$ cat config.mk
export PLATFORM = ihp-sg13g2
export DESIGN_NAME = nibble_scan_mux
export DESIGN_NICKNAME = d
export VERILOG_FILES = /design/src/rtl/nibble_scan_mux.sv
export SDC_FILE = /design/constraint.sdc
export NUM_CORES = 1
export LEC_CHECK = 0
export BUFFER_PORTS_ARGS = -buffer_cell sg13g2_buf_2
export CAP_MARGIN = 25
export CORE_UTILIZATION = 58
export DETAILED_ROUTE_END_ITERATION = 7
export PLACE_DENSITY = 0.83
export SLEW_MARGIN = 15
export SYNTH_ARGS = -nofsm -noshare
export SYNTH_HDL_FRONTEND = slang
export SYNTH_SLANG_ARGS = --single-unit
$ cat constraint.sdc
create_clock -name clk -period 2.1 [get_ports clk]
set_clock_uncertainty 0.1 [all_clocks]
set_input_delay 0.42 -clock clk [delete_from_list [all_inputs] [get_ports clk]]
set_output_delay 0.42 -clock clk [all_outputs]
set_load 0.02 [all_outputs]
$ cat src/rtl/nibble_scan_mux.sv
// Registered N:1 channel selector for a multiplexed 7-segment display.
// Auto mode steps through the channels on a prescaled tick; manual mode follows man_sel.
module nibble_scan_mux #(
  parameter int WIDTH    = 4,
  parameter int CHANNELS = 4,
  parameter int PRESCALE = 100000,
  localparam int SEL_W   = $clog2(CHANNELS)
) (
  input  logic                      clk,
  input  logic                      reset,
  input  logic [CHANNELS*WIDTH-1:0] in_bus,
  input  logic                      mode,
  input  logic [SEL_W-1:0]          man_sel,
  input  logic                      freeze,
  output logic [WIDTH-1:0]          out,
  output logic [CHANNELS-1:0]       an,
  output logic [SEL_W-1:0]          cur_sel,
  output logic                      scan_tick
);

  // A one-cycle dwell still needs a 1-bit counter that simply stays at 0.
  localparam int CNT_W = (PRESCALE > 1) ? $clog2(PRESCALE) : 1;

  logic [CNT_W-1:0]    cnt;
  logic [CNT_W-1:0]    cnt_next;
  logic [SEL_W-1:0]    sel_next;
  logic [WIDTH-1:0]    sel_val;
  logic [CHANNELS-1:0] onehot;
  logic                man_ok;

  always_comb begin
    sel_val = '0;
    onehot  = '0;
    for (int k = 0; k < CHANNELS; k++) begin
      if (cur_sel == SEL_W'(k)) begin
        sel_val   = in_bus[k*WIDTH +: WIDTH];
        onehot[k] = 1'b1;
      end
    end
  end

  // Out-of-range manual indices fall back to channel 0 so an never blanks.
  assign man_ok = (int'(man_sel) < CHANNELS);

  always_comb begin
    scan_tick = !mode && !freeze && (cnt == CNT_W'(PRESCALE - 1));
    cnt_next  = cnt;
    sel_next  = cur_sel;
    if (!freeze) begin
      if (mode) begin
        cnt_next = '0;
        sel_next = man_ok ? man_sel : '0;
      end else if (scan_tick) begin
        cnt_next = '0;
        sel_next = (cur_sel == SEL_W'(CHANNELS - 1)) ? '0 : cur_sel + SEL_W'(1);
      end else begin
        cnt_next = cnt + CNT_W'(1);
      end
    end
  end

  always_ff @(posedge clk) begin
    if (reset) begin
      cnt     <= '0;
      cur_sel <= '0;
      out     <= '0;
      an      <= '1;
    end else if (!freeze) begin
      cnt     <= cnt_next;
      cur_sel <= sel_next;
      out     <= sel_val;
      an      <= ~onehot;
    end
  end

endmodule

$ cat ihp-sg13g2_excerpts/config.mk
# Some lines of ihp-sg13g2/config.mk
# The design's config.mk overrides what is set with ?=.
export DONT_USE_CELLS += \
sg13g2_lgcp_1 \
sg13g2_sighold \
sg13g2_slgcp_1 \
sg13g2_dfrbp_2
export CORE_MARGIN ?= 17.5
export PLACE_DENSITY ?= 0.65
export MIN_ROUTING_LAYER    ?= Metal2
export MAX_ROUTING_LAYER    ?= Metal5
$ cat ihp-sg13g2_excerpts/tech.lef
# Some lines of ihp-sg13g2/lef/sg13g2_tech.lef
LAYER Metal1
  TYPE ROUTING ;
  DIRECTION HORIZONTAL ;
  PITCH 0.42 ;
  WIDTH 0.16 ;
END Metal1
LAYER Metal2
  TYPE ROUTING ;
  DIRECTION VERTICAL ;
  PITCH 0.48 ;
  WIDTH 0.20 ;
END Metal2
LAYER Metal3
  TYPE ROUTING ;
  DIRECTION HORIZONTAL ;
  PITCH 0.42 ;
  WIDTH 0.20 ;
END Metal3
LAYER Metal4
  TYPE ROUTING ;
  DIRECTION VERTICAL ;
  PITCH 0.48 ;
  WIDTH 0.20 ;
END Metal4
LAYER Metal5
  TYPE ROUTING ;
  DIRECTION HORIZONTAL ;
  PITCH 0.42 ;
  WIDTH 0.20 ;
END Metal5
# Some lines of ihp-sg13g2/lef/sg13g2_stdcell.lef
SITE CoreSite
  CLASS CORE ;
  SIZE 0.48 BY 3.78 ;
END CoreSite
$ cat ihp-sg13g2_excerpts/setRC.tcl
# Some lines of ihp-sg13g2/setRC.tcl
# Resistance in kohm and capacitance in pF, per um of wire. Final timing uses extracted values instead.
set_layer_rc -layer Metal2 -resistance 2.53519E-03 -capacitance 1.69121E-04
set_layer_rc -layer Metal3 -resistance 1.54329E-03 -capacitance 1.82832E-04
set_layer_rc -layer Metal4 -resistance 6.31424E-04 -capacitance 1.66454E-04
set_layer_rc -layer Metal5 -resistance 6.84051E-04 -capacitance 8.57431E-05
set_wire_rc -signal -resistance 2.07259E-03 -capacitance 1.73072E-04
set_wire_rc -clock -resistance 2.48603E-03 -capacitance 1.44812E-04
$ cat ihp-sg13g2_excerpts/cells.lib
/* Excerpt of the cell library that the flow read, with its values unchanged. It holds, for a
   selection of cell families, the type with the most instances after synthesis of run 1. Some cells
   of the worst setup path after layout of run 1 are included. Some of that path's arcs have their
   delay table, with only the index points near the path's slews and loads. The other tables are
   samples, cut to their first index points. Everything else is left out. */
/* ihp-sg13g2/lib/sg13g2_stdcell_typ_1p20V_25C.lib */
library (sg13g2_stdcell_typ_1p20V_25C) {
  delay_model : table_lookup;
  capacitive_load_unit (1,pf);
  leakage_power_unit : "1pW";
  time_unit : "1ns";
  voltage_unit : "1V";
  input_threshold_pct_fall : 50;
  input_threshold_pct_rise : 50;
  nom_temperature : 25;
  nom_voltage : 1.2;
  output_threshold_pct_fall : 50;
  output_threshold_pct_rise : 50;
  slew_lower_threshold_pct_fall : 20;
  slew_lower_threshold_pct_rise : 20;
  slew_upper_threshold_pct_fall : 80;
  slew_upper_threshold_pct_rise : 80;
  operating_conditions (sg13g2_stdcell_typ_1p20V_25C) {
    process : 1;
    temperature : 25;
    voltage : 1.2;
  }
  lu_table_template (TIMING_DELAY_7x7ds1) {
    variable_1 : input_net_transition;
    variable_2 : total_output_net_capacitance;
  }
  power_lut_template (passive_POWER_7x1ds1) {
    variable_1 : input_transition_time;
  }
  cell (sg13g2_a21oi_1) {
    area : 9.072;
    cell_leakage_power : 114.477;
    pin (Y) {
      direction : "output";
      function : "!((A1*A2)+B1)";
    }
    pin (A1) {
      direction : "input";
      capacitance : 0.00301392;
    }
    pin (A2) {
      direction : "input";
      capacitance : 0.00304949;
    }
    pin (B1) {
      direction : "input";
      capacitance : 0.00287829;
    }
  }
  cell (sg13g2_buf_1) {
    area : 7.2576;
    cell_leakage_power : 110.317;
    pin (X) {
      direction : "output";
      function : "A";
    }
    pin (A) {
      direction : "input";
      capacitance : 0.00226339;
    }
  }
  cell (sg13g2_buf_2) {
    area : 9.072;
    pin (X) {
      direction : "output";
      function : "A";
      timing () {
        related_pin : "A";
        timing_sense : positive_unate;
        timing_type : combinational;
        cell_rise (TIMING_DELAY_7x7ds1) {
          index_1 ("0.0186, 0.0966");
          index_2 ("0.001, 0.0468, 0.078");
          values ( \
            "0.0560683, 0.126202, 0.169967", \
            "0.0935084, 0.164723, 0.20844" \
          );
        }
      }
    }
    pin (A) {
      direction : "input";
      capacitance : 0.00261926;
    }
  }
  cell (sg13g2_dfrbpq_1) {
    area : 48.9888;
    cell_leakage_power : 510.516;
    pin (Q) {
      direction : "output";
      function : "IQ";
      timing () {
        related_pin : "CLK";
        timing_sense : non_unate;
        timing_type : rising_edge;
        cell_rise (TIMING_DELAY_7x7ds1) {
          index_1 ("0.0186, 0.0966, 0.174");
          index_2 ("0.001, 0.0234, 0.039");
          values ( \
            "0.156312, 0.221556, 0.264872", \
            "0.193883, 0.259702, 0.303134", \
            "0.219552, 0.28525, 0.328671" \
          );
        }
      }
    }
    pin (CLK) {
      direction : "input";
      capacitance : 0.00276968;
      internal_power () {
        rise_power (passive_POWER_7x1ds1) {
          index_1 ("0.0186, 0.0966, 0.174");
          values ( \
            "0.0110468, 0.0106605, 0.0106869" \
          );
        }
      }
    }
    pin (D) {
      direction : "input";
      capacitance : 0.00141962;
    }
    pin (RESET_B) {
      direction : "input";
      capacitance : 0.00508666;
    }
    ff (IQ,IQN) {
      clear : "RESET_B'";
      clocked_on : "CLK";
      next_state : "D";
    }
  }
  cell (sg13g2_nand2_1) {
    area : 7.2576;
    cell_leakage_power : 81.2456;
    pin (Y) {
      direction : "output";
      function : "!(A*B)";
    }
    pin (A) {
      direction : "input";
      capacitance : 0.00288593;
    }
    pin (B) {
      direction : "input";
      capacitance : 0.00297812;
    }
  }
  cell (sg13g2_nand3_1) {
    area : 9.072;
    pin (Y) {
      direction : "output";
      function : "!(A*B*C)";
      timing () {
        related_pin : "B";
        timing_sense : negative_unate;
        timing_type : combinational;
        cell_fall (TIMING_DELAY_7x7ds1) {
          index_1 ("0.0966, 0.174, 0.3294");
          index_2 ("0.001, 0.0234");
          values ( \
            "0.0793009, 0.223065", \
            "0.0964369, 0.254611", \
            "0.119542, 0.308527" \
          );
        }
      }
      timing () {
        related_pin : "C";
        timing_sense : negative_unate;
        timing_type : combinational;
        cell_fall (TIMING_DELAY_7x7ds1) {
          index_1 ("0.0966, 0.174, 0.3294, 0.6408");
          index_2 ("0.001, 0.0234, 0.039");
          values ( \
            "0.0828929, 0.223763, 0.317191", \
            "0.099889, 0.250183, 0.344842", \
            "0.123249, 0.295429, 0.395541", \
            "0.153729, 0.37037, 0.482429" \
          );
        }
      }
    }
    pin (A) {
      direction : "input";
      capacitance : 0.00287977;
    }
    pin (B) {
      direction : "input";
      capacitance : 0.00300949;
    }
    pin (C) {
      direction : "input";
      capacitance : 0.00297917;
    }
  }
  cell (sg13g2_nor2_1) {
    area : 7.2576;
    cell_leakage_power : 82.9235;
    pin (Y) {
      direction : "output";
      function : "!(A+B)";
      timing () {
        related_pin : "B";
        timing_sense : negative_unate;
        timing_type : combinational;
        cell_rise (TIMING_DELAY_7x7ds1) {
          index_1 ("0.174, 0.3294");
          index_2 ("0.001, 0.0234");
          values ( \
            "0.0706742, 0.236449", \
            "0.0875366, 0.294866" \
          );
        }
      }
    }
    pin (A) {
      direction : "input";
      capacitance : 0.00304068;
    }
    pin (B) {
      direction : "input";
      capacitance : 0.00291906;
    }
  }
  cell (sg13g2_nor4_1) {
    area : 10.8864;
    pin (Y) {
      direction : "output";
      function : "!(A+B+C+D)";
      timing () {
        related_pin : "D";
        timing_sense : negative_unate;
        timing_type : combinational;
        cell_rise (TIMING_DELAY_7x7ds1) {
          index_1 ("0.0966, 0.174, 0.3294");
          index_2 ("0.001, 0.0234");
          values ( \
            "0.0957404, 0.36616", \
            "0.114737, 0.393262", \
            "0.142229, 0.450934" \
          );
        }
      }
    }
    pin (A) {
      direction : "input";
      capacitance : 0.00298675;
    }
    pin (B) {
      direction : "input";
      capacitance : 0.003003;
    }
    pin (C) {
      direction : "input";
      capacitance : 0.00297233;
    }
    pin (D) {
      direction : "input";
      capacitance : 0.00283259;
    }
  }
}
The excerpt's cells in the synthesized netlist of run 1
cells by type
  cell type         number  total area (um^2)
  dfrbpq_1          27      1,322.7
  nand2_1           25      181.4
  a21oi_1           15      136.1
  nor2_1            15      108.9
  nand3_1           14      127.0
  buf_1             11      79.8
  nor4_1            4       43.5
  other types (23)  71      861.7
  all cells         182     2,861.2

Worst setup path after layout of run 1, arc by arc
Extracted parasitics: loads include the wires, and delays are computed at the effective capacitance, not at the whole load.

start of the path
  kind = register to output
  clock arrival at the launching flip-flop = 0.1991 ns

arc by arc
  cell type  timing arc  edges         wire delay to the input (ns)  input transition (ns)  output load (pF)  cell delay (ns)  output arrival (ns)
  dfrbpq_1   CLK -> Q    rise -> rise  0.0000                        0.0515                 0.0258            0.2440           0.4431
  nand3_1    B -> Y      rise -> fall  0.0004                        0.1104                 0.0113            0.1495           0.5930
  nor4_1     D -> Y      fall -> rise  0.0000                        0.1222                 0.0142            0.2624           0.8554
  nand3_1    C -> Y      rise -> fall  0.0003                        0.2897                 0.0193            0.2533           1.1089
  nor2_1     B -> Y      fall -> rise  0.0002                        0.2031                 0.0030            0.0897           1.1988
  buf_2      A -> X      rise -> rise  0.0000                        0.0755                 0.0224            0.1163           1.3150

end of the path
  data arrival time = 1.3153 ns
  required time = 1.5800 ns
  path slack = 0.2647 ns

==> impl.org, run 1 <==
** Worst setup path
- STA classifies the critical path startpoint as a flop.
- STA puts the critical path data required time at 1.58 ns.
- Setup slack on the worst reg-to-reg path comes out at 0.53 ns.
- Counting stages on the worst path, the most repeated cell is sg13g2_nand3_1.
- Critical Path Max Stage Delay :: 0.26 ns
- Kind of critical path :: reg2out
- Highest fanout seen on the critical path :: 6
- The worst setup path is captured at an output port.
- Endpoint arrival time on the critical path :: 1.32 ns
- Critical Path Slowest Stage Cell :: sg13g2_nor4_1
- Register-to-Register Path Depth :: 6
- The critical path goes through nand3_1 > nor4_1 > nand3_1 > nor2_1 > buf_2.

** Clock network
- After clock tree synthesis, the flow added hold-fix buffers numbering 0.
- Buffers inserted during clock tree synthesis total 5.
- The clock drives 27 sinks.
- Clock transition at the registers of the reported paths :: 0.05 ns
- Clock Tree Buf Depth :: 2
- Number of levels the H-tree was split into :: 2
- Clock tree from TritonCTS :: built
- In this run the post-CTS setup repair buffer count came out at 0.
- Buffer cell driving the clock tree root :: sg13g2_buf_4
- Later-pin clock latency in the skew report :: 0.20 ns
- Number of gates resized after CTS :: 0

** Floorplan
- Tap Count :: 0
- The die is 105 um wide.
- Die height :: 105 um
- Row Count :: 18
- IO Count :: 33
- Die footprint :: 11100 um2
- Area of the core :: 4740 um2
- Initial Util :: 0.604

** Drt
- The detailed router used layers up to and including Metal4.
- For this block, the initial DRC count from the detailed router was 128.
- Post-detailed-route wirelength per cell :: 21.7 um
- First drt pass iteration count :: 4
- For this run, design rule violations remaining after detail routing come to 0.
- The routed layout has 1445 vias.
- Metal3 wire length :: 2010 um
- Wire length the detailed router placed on Metal2 :: 3130 um
- In this run the remaining antenna-violating nets after routing total 0.
- Detailed routing placed a total of 193 um of wire on Metal4.
- WL final :: 5330 um
- DR vias/cell :: 5.87

** STA
- Hold timing on the final database bottoms out at a slack of 0.210 ns.
- Setup violations remaining at the end of the flow were counted as 0.
- Shortest clock period the worst path allows after layout :: 1.84 ns
- In the final timing run, aggregate negative setup slack is 0 ns.
- Dividing the final minimum period by the clock period gives 0.874.
- F_max :: 545 MHz
- Number of max-fanout violations in the final report :: 0
- Setup repair after global routing left no endpoint under its margin.
- The number of pins exceeding their max-slew limit in the final report came to 0.
- Worst slew pin tran :: 0.342 ns
- Hold Violations, Final :: 0
- Slew margin rel. :: 0.864

** Synthesis
- Synthesis produced 182 cells.
- The most used flip-flop cell after synthesis is sg13g2_dfrbpq_1.
- Cells taking the most area after synthesis :: sg13g2_dfrbpq_1, sg13g2_nand2_1, sg13g2_mux4_1
- The netlist uses 30 different library cells.
- A synthesized cell averages 15.7 um2.
- After synthesis the netlist holds a flip-flop and latch count of 27.
- Part of the Yosys area used for sequential elements :: 0.462
- For this run, the number of Yosys warnings is 1.
- Top cell types by occurrence after synthesis :: sg13g2_dfrbpq_1, sg13g2_nand2_1, sg13g2_a21oi_1, sg13g2_nor2_1, sg13g2_nand3_1
- Most instantiated library cell after synthesis :: sg13g2_dfrbpq_1
- The synthesized design spends more area on one cell type than any other, namely sg13g2_dfrbpq_1.
- The synthesized netlist occupies a cell area of 2860 um2.
- The share of synthesized area in the top cell type comes to 0.462.

** GRT
- Overflow left after global routing :: 0
- Number of global-route vias before repair :: 1445
- The first global-routing pass estimated 8650 um of wire.
- Initial antenna violation count :: 0
- Entering global routing, the biggest net connects 9 pins.
- For this run, the total global-route usage over all layers was measured as 0.0714.

** Finish
- Diode count :: 0
- At the end of the flow the core is filled with cells to 0.722.
- Post-layout nets :: 269
- Compared with the post-synthesis result, the final layout area differs by 19.5%.
- Of the cells placed in the final design, the portion with a size suffix greater than 1 is 0.167.

** Power
- Total power consumption of the routed design :: 0.979 mW
- Power density normalized to cell area :: 287 nW/um2
- IR analysis of the VDD net gives a maximum drop of 0.00305 V.
- Static Leakage :: 92.8 nW

** Hold path
- In this run the worst hold path is classified as reg2reg.
- The worst hold path passes through 2 cells.

** Flow run
- Max-capacitance violation count :: 0

** Placed design
- Final weighted congestion in routability-driven placement :: 0.484
- Detailed placement finished with a half-perimeter wire length of 4340 um.
- Input/output buffers :: 32

** Outcome
- The flow ran to the end, and the final reports show no timing, DRC or antenna violations.
## cell usage in the layout (no fill, tap or decap), drive strengths merged
cell and n:
nand3 14, and3 3, mux4 4, xor2 4, nand3b 1, mux2 2
nand2b 3, nand4 8, buf 48, a221oi 1, and4 1, a21oi 15
nand2 25, a21o 1, inv 9, xnor2 3, nor2 15, nor4 5
dfrbpq 27, a22oi 3, nor3 8, or2 4, o21ai 10, tiehi 27
or3 2, nor2b 3
## sequential cells by signal (all words and copies together) (netlist names)
register	cells
cnt	17
an	4
out	4
cur_sel	2
## routing by layer
layer	up-vias	global-route usage
Metal3	50	0.0991
Metal1	767	-
Metal5	-	0
Metal4	0	0
Metal2	628	0.200
## cell families after synthesis
family	share of synthesized area
AND/OR/NAND/NOR	0.290
AO/OA/AOI/OAI	0.100
flip-flops	0.462
multiplexers	0.0666
buffers and inverters	0.0431
XOR/XNOR	0.0355
other	0.00254
## per-stage QoR
stage          worst slack, ns  cell area [um2]  instances
6_report                 0.265             3420        246
5_1_grt                  0.151             3420        246
4_1_cts                  0.274             3420        246
3_5_place_dp             0.331             3340        240
3_3_place_gp             0.373             3340        240
2_1_floorplan            0.495             3050        208
## critical path: cells and delay by family, from the launching register on
kind	cells	cell delay, ns
flops	1	0.24
simple gates	4	0.75
buf+inv	1	0.12
## final timing paths
path          start         end
min reg2reg  out[2]      out[2]
max          cnt[9]   scan_tick
min          out[2]      out[2]
max reg2reg  cnt[9]  cur_sel[0]
## where the power goes
part | switching [mW] | total, mW | internal, mW
combinational | 0.0453 | 0.0792 | 0.0339
sequential | 0.00508 | 0.702 | 0.696
clock | 0.109 | 0.199 | 0.0896
## cell type report
cell class,count,area (um2)
flip-flops and latches,27,1320
clock buffers,5,72.6
fillers,242,1320
multi-input cells,135,1410
clock inverters,1,5.44
repair buffers,43,370
inverters,8,43.5
tie cells,27,196
No activity file was read; power rests on OpenSTA's default activity.
==> inputs of run 2 (changes only) <==
--- a/config.mk
+++ b/config.mk
@@ -9,7 +9,7 @@
 export CAP_MARGIN = 25
 export CORE_UTILIZATION = 58
 export DETAILED_ROUTE_END_ITERATION = 7
-export PLACE_DENSITY = 0.83
+export PLACE_DENSITY = 0.86
 export SLEW_MARGIN = 15
 export SYNTH_ARGS = -nofsm -noshare
 export SYNTH_HDL_FRONTEND = slang
==> impl.org, run 2 (synthesis gave the netlist of run 1 again) <==
** Clock network
- The clock passes through at most 2 buffers.
- Once the clock tree was built, the resizer swapped 0 gates to a different size.
- Clock tree synthesis selected as its root buffer the cell sg13g2_buf_4.
- At the later pin of the worst-skew pair, clock insertion delay measures 0.20 ns.
- Buffers inserted to repair hold after CTS numbered 0.
- Clock tree from TritonCTS :: built
- The clock net in this run drives a total of 27 sinks.
- Clock tree synthesis inserted a total of 5 buffers.
- The number of setup buffers added after CTS is 0.
- Clock-pin slew was measured on the worst setup and hold paths at 0.05 ns.
- Number of levels the H-tree was split into :: 2

** Finish
- Most common cell after layout, fill and taps aside :: sg13g2_buf_2
- More flip-flops sit in one register than any other, and that register is cnt.
- Commonest cells after routing, fill and taps aside :: sg13g2_buf_2, sg13g2_dfrbpq_1, sg13g2_tiehi
- The largest registers in the layout are cnt: 17 flops, an: 4 flops, out: 4 flops.
- The repair_antennas step left the layout with diodes totalling 0.
- After the last flow step, the layout net total stands at 271.
- The area growth from synthesis to layout is 20.0%.
- Share of post-route cells with drive strength above 1 :: 0.165
- Flip-flop count of the largest register after layout :: 17

** Drt
- Antenna-violating nets left :: 0
- Metal3 wire length :: 2140 um
- The routed layout has 1474 vias.
- Wire length the detailed router placed on Metal2 :: 3140 um
- Before antenna repair, the detailed router went through 4 iterations.
- After detailed routing, the average wire length per cell comes to 22.7 um.
- After detailed routing, the total wire length is 5630 um.
- DRC errors left :: 0
- Metal4 wire length :: 349 um
- Using the TritonRoute via totals, the vias-per-cell ratio works out to 5.94.
- Drt first-iter violations :: 188
- After detailed routing, no signal wire sits above Metal5.

** STA
- Hold Violations, Final :: 0
- Setup repair after global routing left no endpoint under its margin.
- Max-slew violation count :: 0
- Number of max-fanout violations in the final report :: 0
- F_max :: 588 MHz
- On the final layout, the worst hold slack is 0.206 ns.
- In the final timing run, aggregate negative setup slack is 0 ns.
- Worst slew pin tran :: 0.328 ns
- Of the available clock period, the critical path in the final layout requires 0.810.
- Setup violations remaining at the end of the flow were counted as 0.
- Shortest clock period the worst path allows after layout :: 1.70 ns
- Slew margin rel. :: 0.869

** Hold path
- End point of the most critical hold path :: out[1]
- Number of stages on the worst hold path :: 2
- Worst hold path type :: reg2reg
- Critical hold path startpoint :: out[1]

** Floorplan
- Tap Count :: 0
- The floorplan step defined a die boundary enclosing 11100 um2.
- Initial Util :: 0.604
- 33 I/O pins were placed.
- Row Count :: 18
- In this run the horizontal extent of the chip is 105 um.
- From bottom edge to top edge, the die measures 105 um.
- Area of the core :: 4740 um2

** Flow run
- Max-cap violations in this run came to 0.

** Worst setup path
- Data on the critical path is required at its endpoint by 1.58 ns.
- Endpoint arrival time on the critical path :: 1.18 ns
- The endpoint identified for the worst register-to-register timing path is cnt[16].
- STA classifies the critical path endpoint as an output port.
- Kind of critical path :: reg2out
- R2r setup slk :: 0.60 ns
- In this run the worst path has a maximum fanout of 7.
- For the worst flop-to-flop path, the logic depth is 5.
- STA classifies the critical path startpoint as a flop.
- Launching point of the worst reg2reg path :: cnt[1]

** GRT
- The first global-routing pass estimated 9240 um of wire.
- Summed over all layers, the global routing overflow is 0.
- Entering global routing, the biggest net connects 9 pins.
- For this run, the total global-route usage over all layers was measured as 0.0769.
- Initial antenna violation count :: 0
- Number of global-route vias before repair :: 1502

** Placed design
- Routability-driven placement finished with a final weighted congestion of 0.477.
- Sum of net half-perimeters after detailed placement :: 4510 um
- Buffers placed on the I/O ports in this run total 32.

** Outcome
- The run finished with clean final reports.

** Power
- Static Leakage :: 94.2 nW
- Largest vdd supply drop :: 0.00263 V
- Summing internal, switching and leakage power gives 0.984 mW.
- Power spread over the standard cell area amounts to 287 nW/um2.
-- run 2: changes by cell type in the layout (fill, tap and decap cells not counted), sizes merged --
cell	delta
buf	+2
-- run 2: critical path, stage by stage, from the launching register on --
cell,delay [ns]
sg13g2_dfrbpq_1,0.23
sg13g2_or2_1,0.13
sg13g2_nor4_1,0.24
sg13g2_nand3_1,0.19
sg13g2_nor2_1,0.08
sg13g2_buf_2,0.11
-- run 2: metal layers --
metal,vias to the layer above,track usage
Metal4,2,0.00756
Metal5,-,0
Metal1,771,-
Metal3,54,0.104
Metal2,647,0.212
-- run 2: how the worst max path moves through the flow --
stage / start / endpoint / slack, ns / cells past startpoint
final: cnt[11] / scan_tick / 0.40 / 5
after global routing: cnt[9] / scan_tick / 0.26 / 5
after CTS: cnt[9] / scan_tick / 0.39 / 5
after global placement: freeze / scan_tick / 0.44 / 6
after detailed placement: freeze / scan_tick / 0.41 / 6
after floorplan: freeze / scan_tick / 0.49 / 5
-- run 2: area by class of cell --
type | instances | area, um2
Clock buffer | 5 | 72.6
Inverter | 8 | 43.5
Clock inverter | 1 | 5.44
Tie cell | 27 | 196
Multi-Input combinational cell | 135 | 1410
Sequential cell | 27 | 1320
Timing Repair Buffer | 45 | 385
Fill cell | 228 | 1300
-- run 2: through the flow --
step / std cells / setup slack, ns / utilization / area, um2
after detailed placement: 242 / 0.409 / 0.708 / 3350
after global routing: 248 / 0.259 / 0.725 / 3430
after global placement: 242 / 0.445 / 0.708 / 3350
final: 248 / 0.399 / 0.725 / 3430
after CTS: 248 / 0.389 / 0.725 / 3430
after floorplan: 208 / 0.495 / - / 3050
-- run 2: where the power goes --
group | internal [mW] | switching [mW]
Clock | 0.0896 | 0.111
Sequential | 0.696 | 0.00524
Combinational | 0.0345 | 0.0475
==> inputs of run 3 (changes only) <==
--- a/config.mk
+++ b/config.mk
@@ -7,9 +7,9 @@
 export LEC_CHECK = 0
 export BUFFER_PORTS_ARGS = -buffer_cell sg13g2_buf_2
 export CAP_MARGIN = 25
-export CORE_UTILIZATION = 58
+export CORE_UTILIZATION = 50
 export DETAILED_ROUTE_END_ITERATION = 7
-export PLACE_DENSITY = 0.86
+export PLACE_DENSITY = 0.79
 export SLEW_MARGIN = 15
 export SYNTH_ARGS = -nofsm -noshare
 export SYNTH_HDL_FRONTEND = slang
==> constraint.sdc (replaced) <==
create_clock -name clk -period 1.4 [get_ports clk]
set_clock_uncertainty 0.1 [all_clocks]
set_input_delay 0.28 -clock clk [delete_from_list [all_inputs] [get_ports clk]]
set_output_delay 0.28 -clock clk [all_outputs]
set_load 0.02 [all_outputs]
==> impl.org, run 3 (synthesis gave the netlist of run 1 again) <==
** Worst setup path
- Cell type group with the largest total delay on the critical path :: simple AND/OR/NAND/NOR gates
- Endpoint arrival time on the critical path :: 1.05 ns
- Instance count on the critical path :: 5
- Sequence of cells on the critical path :: nand3_1 > nor4_2 > nand3_1 > nor2_1 > buf_2
- The slowest stage of the critical path belongs to the cell sg13g2_dfrbpq_2.
- Critical Path Sink Type :: output port
- Worst setup SP type :: flop
- Highest fanout seen on the critical path :: 5
- Kind of critical path :: reg2out
- Critical Path Max Stage Delay :: 0.22 ns
- Total buffers and inverters traversed by the critical path :: 1
- For the worst setup path, the data required time is 1.02 ns.
- Cell with the most instances on the worst path :: sg13g2_nand3_1
- The number of cells on the worst reg-to-reg path is 7.

** Clock network
- TritonCTS Buffers :: 5
- The tree is rooted in a sg13g2_buf_4.
- Clock Tree Buf Depth :: 2
- The later pin in the worst-skew pair is clocked with a latency of 0.20 ns.
- Total number of clock tree sinks :: 27
- Clock transition at the registers of the reported paths :: 0.05 ns
- Clock tree from TritonCTS :: built
- Number of levels the H-tree was split into :: 2

** Finish
- At the end of the flow, the number of nets in the layout was 293.
- Area of the multi-input gates :: 1440 um2
- Layout overhead on the synthesized area :: 27.3%
- Register cell area after layout :: 1330 um2
- Diode count :: 0
- The library cell used most frequently in the layout, excluding fill and tap cells, is sg13g2_buf_2.
- Register bank with the most flops :: cnt
- The largest registers in the layout are cnt: 17 flops, an: 4 flops, out: 4 flops.
- Flip-flop count of the largest register after layout :: 17
- Final cell utilization of the core :: 0.673
- After filler insertion, the fill cell instance count of the layout stands at 285.
- Share of post-route cells with drive strength above 1 :: 0.185
- The library cells used most frequently in the layout, excluding fill and tap cells, are sg13g2_buf_2, sg13g2_buf_1, sg13g2_tiehi.

** STA
- Setup slack of the critical path after layout :: -0.0293 ns
- The number of pins exceeding their max-slew limit in the final report was 0.
- At the pin with the least slew margin, the transition time is 0.202 ns.
- Setup repair after global routing could not meet its margin everywhere.
- Across all hold checks on the routed design, the worst slack comes to 0.204 ns.
- Headroom to the max-slew limit came out at 0.919.
- Number of max-fanout violations in the final report :: 0
- F_max :: 700 MHz
- Setup violations remaining at the end of the flow were counted as 1.
- The number of hold-slack violations in the final timing report came to 0.
- Shortest clock period the worst path allows after layout :: 1.43 ns
- Final Cycle Share :: 1.02

** Power
- For this design the ratio of total power to cell area is 403 nW/um2.
- VDD sags by at most 0.00228 V.
- Static Leakage :: 122 nW

** Floorplan
- The die is 111 um tall.
- The flow inserted 0 tap cells.
- Die width :: 111 um
- Initial Util :: 0.529
- The total area inside the core boundary comes to 5410 um2.
- Die footprint :: 12200 um2
- The initialized floorplan defines 19 standard-cell rows.
- IO Count :: 33

** GRT
- Global-route wire length before repair :: 9550 um
- Global routing finished with a remaining overflow of 0.
- The number of global-route vias before repair was 1601.
- Initial antenna violation count :: 0
- Largest net degree at the start of global routing :: 9
- In the global route stage, overall resource usage came out at 0.0706.

** Drt
- WL final :: 5750 um
- In this run, the number of DRC markers left after iteration 0 of detailed routing was 108.
- Wire segments on Metal3 add up to 2270 um in the final route.
- After detailed routing, the wire length on Metal2 is 3250 um.
- DRC errors left :: 0
- Detailed-route via count :: 1530
- After detailed routing, the average wire length per cell comes to 21.3 um.
- Metal4 wire length :: 242 um
- Dividing the detail-routed via count by the number of cells gives 5.67.
- The first TritonRoute pass finished after 4 iterations.
- In this run the remaining antenna-violating nets after routing total 0.

** Placed design
- Routability-driven placement finished with a final weighted congestion of 0.493.
- Sum of net half-perimeters after detailed placement :: 4490 um
- Port buffering added 32 buffers.

** Outcome
- Violations in the final reports :: negative setup slack
- Run status :: complete, but fails checks

** Hold path
- Worst hold path type :: in2reg
- The worst hold path was traced through 2 stages.

** Flow run
- Max-capacitance violation count :: 0
## run 3: layout make-up
type	instances	area share
multi-input combinational	135	0.394
inverter	8	0.0120
tie	27	0.0538
timing repair buffer	67	0.154
clock buffer	5	0.0199
sequential	27	0.365
clock inverter	1	0.00149
## run 3: worst paths after layout
check	startpoint	to	slack (ns)
max reg2reg	cnt[10]	cnt[13]	0.10
max	cnt[10]	scan_tick	-0.03
min	reset	an[3]	0.20
min reg2reg	out[0]	out[0]	0.21
## run 3: where the power goes
part,switching [mW],total [mW],internal (mW)
sequential,0.00933,1.06,1.05
combinational,0.0691,0.122,0.0530
clock,0.158,0.292,0.134
total,0.236,1.47,1.23
## run 3: routing by layer
| layer | share of wire | GRT usage | vias to the layer above |
|---|---|---|---|
| Metal1 | - | - | 815 |
| Metal4 | 0.042 | 0.00510 | 0 |
| Metal2 | 0.56 | 0.187 | 657 |
| Metal3 | 0.39 | 0.102 | 58 |
| Metal5 | 0 | 0 | - |
## run 3: worst register-to-register path, stage by stage (launching register included)
cell and delay [ns]:
sg13g2_dfrbpq_2 0.22, sg13g2_nand3_1 0.14, sg13g2_buf_1 0.11, sg13g2_nor4_2 0.15, sg13g2_nand3_1 0.14, sg13g2_buf_1 0.11, sg13g2_mux2_2 0.15, sg13g2_a21oi_1 0.07
## run 3: metrics by stage
step,std cells,setup slack [ns],total power [mW],setup TNS (ns),instance area [um2]
after floorplan,208,0.0746,1.14,0,3050
after global placement,257,0.0337,1.19,0,3470
after detailed placement,257,0.00935,1.19,0,3470
after CTS,269,0.000847,1.48,0,3610
after global routing,270,-0.163,1.53,-0.165,3640
final,270,-0.0293,1.47,-0.0293,3640
## run 3: what timing repair did
| item | 4_1_cts | 5_1_grt |
|---|---|---|
| gates resized for setup | 5 | 1 |
| endpoints found under the setup margin | 2 | 9 |
| hold buffers | 0 | 0 |
| pin swaps | 5 | 8 |
| setup buffers | 8 | 5 |
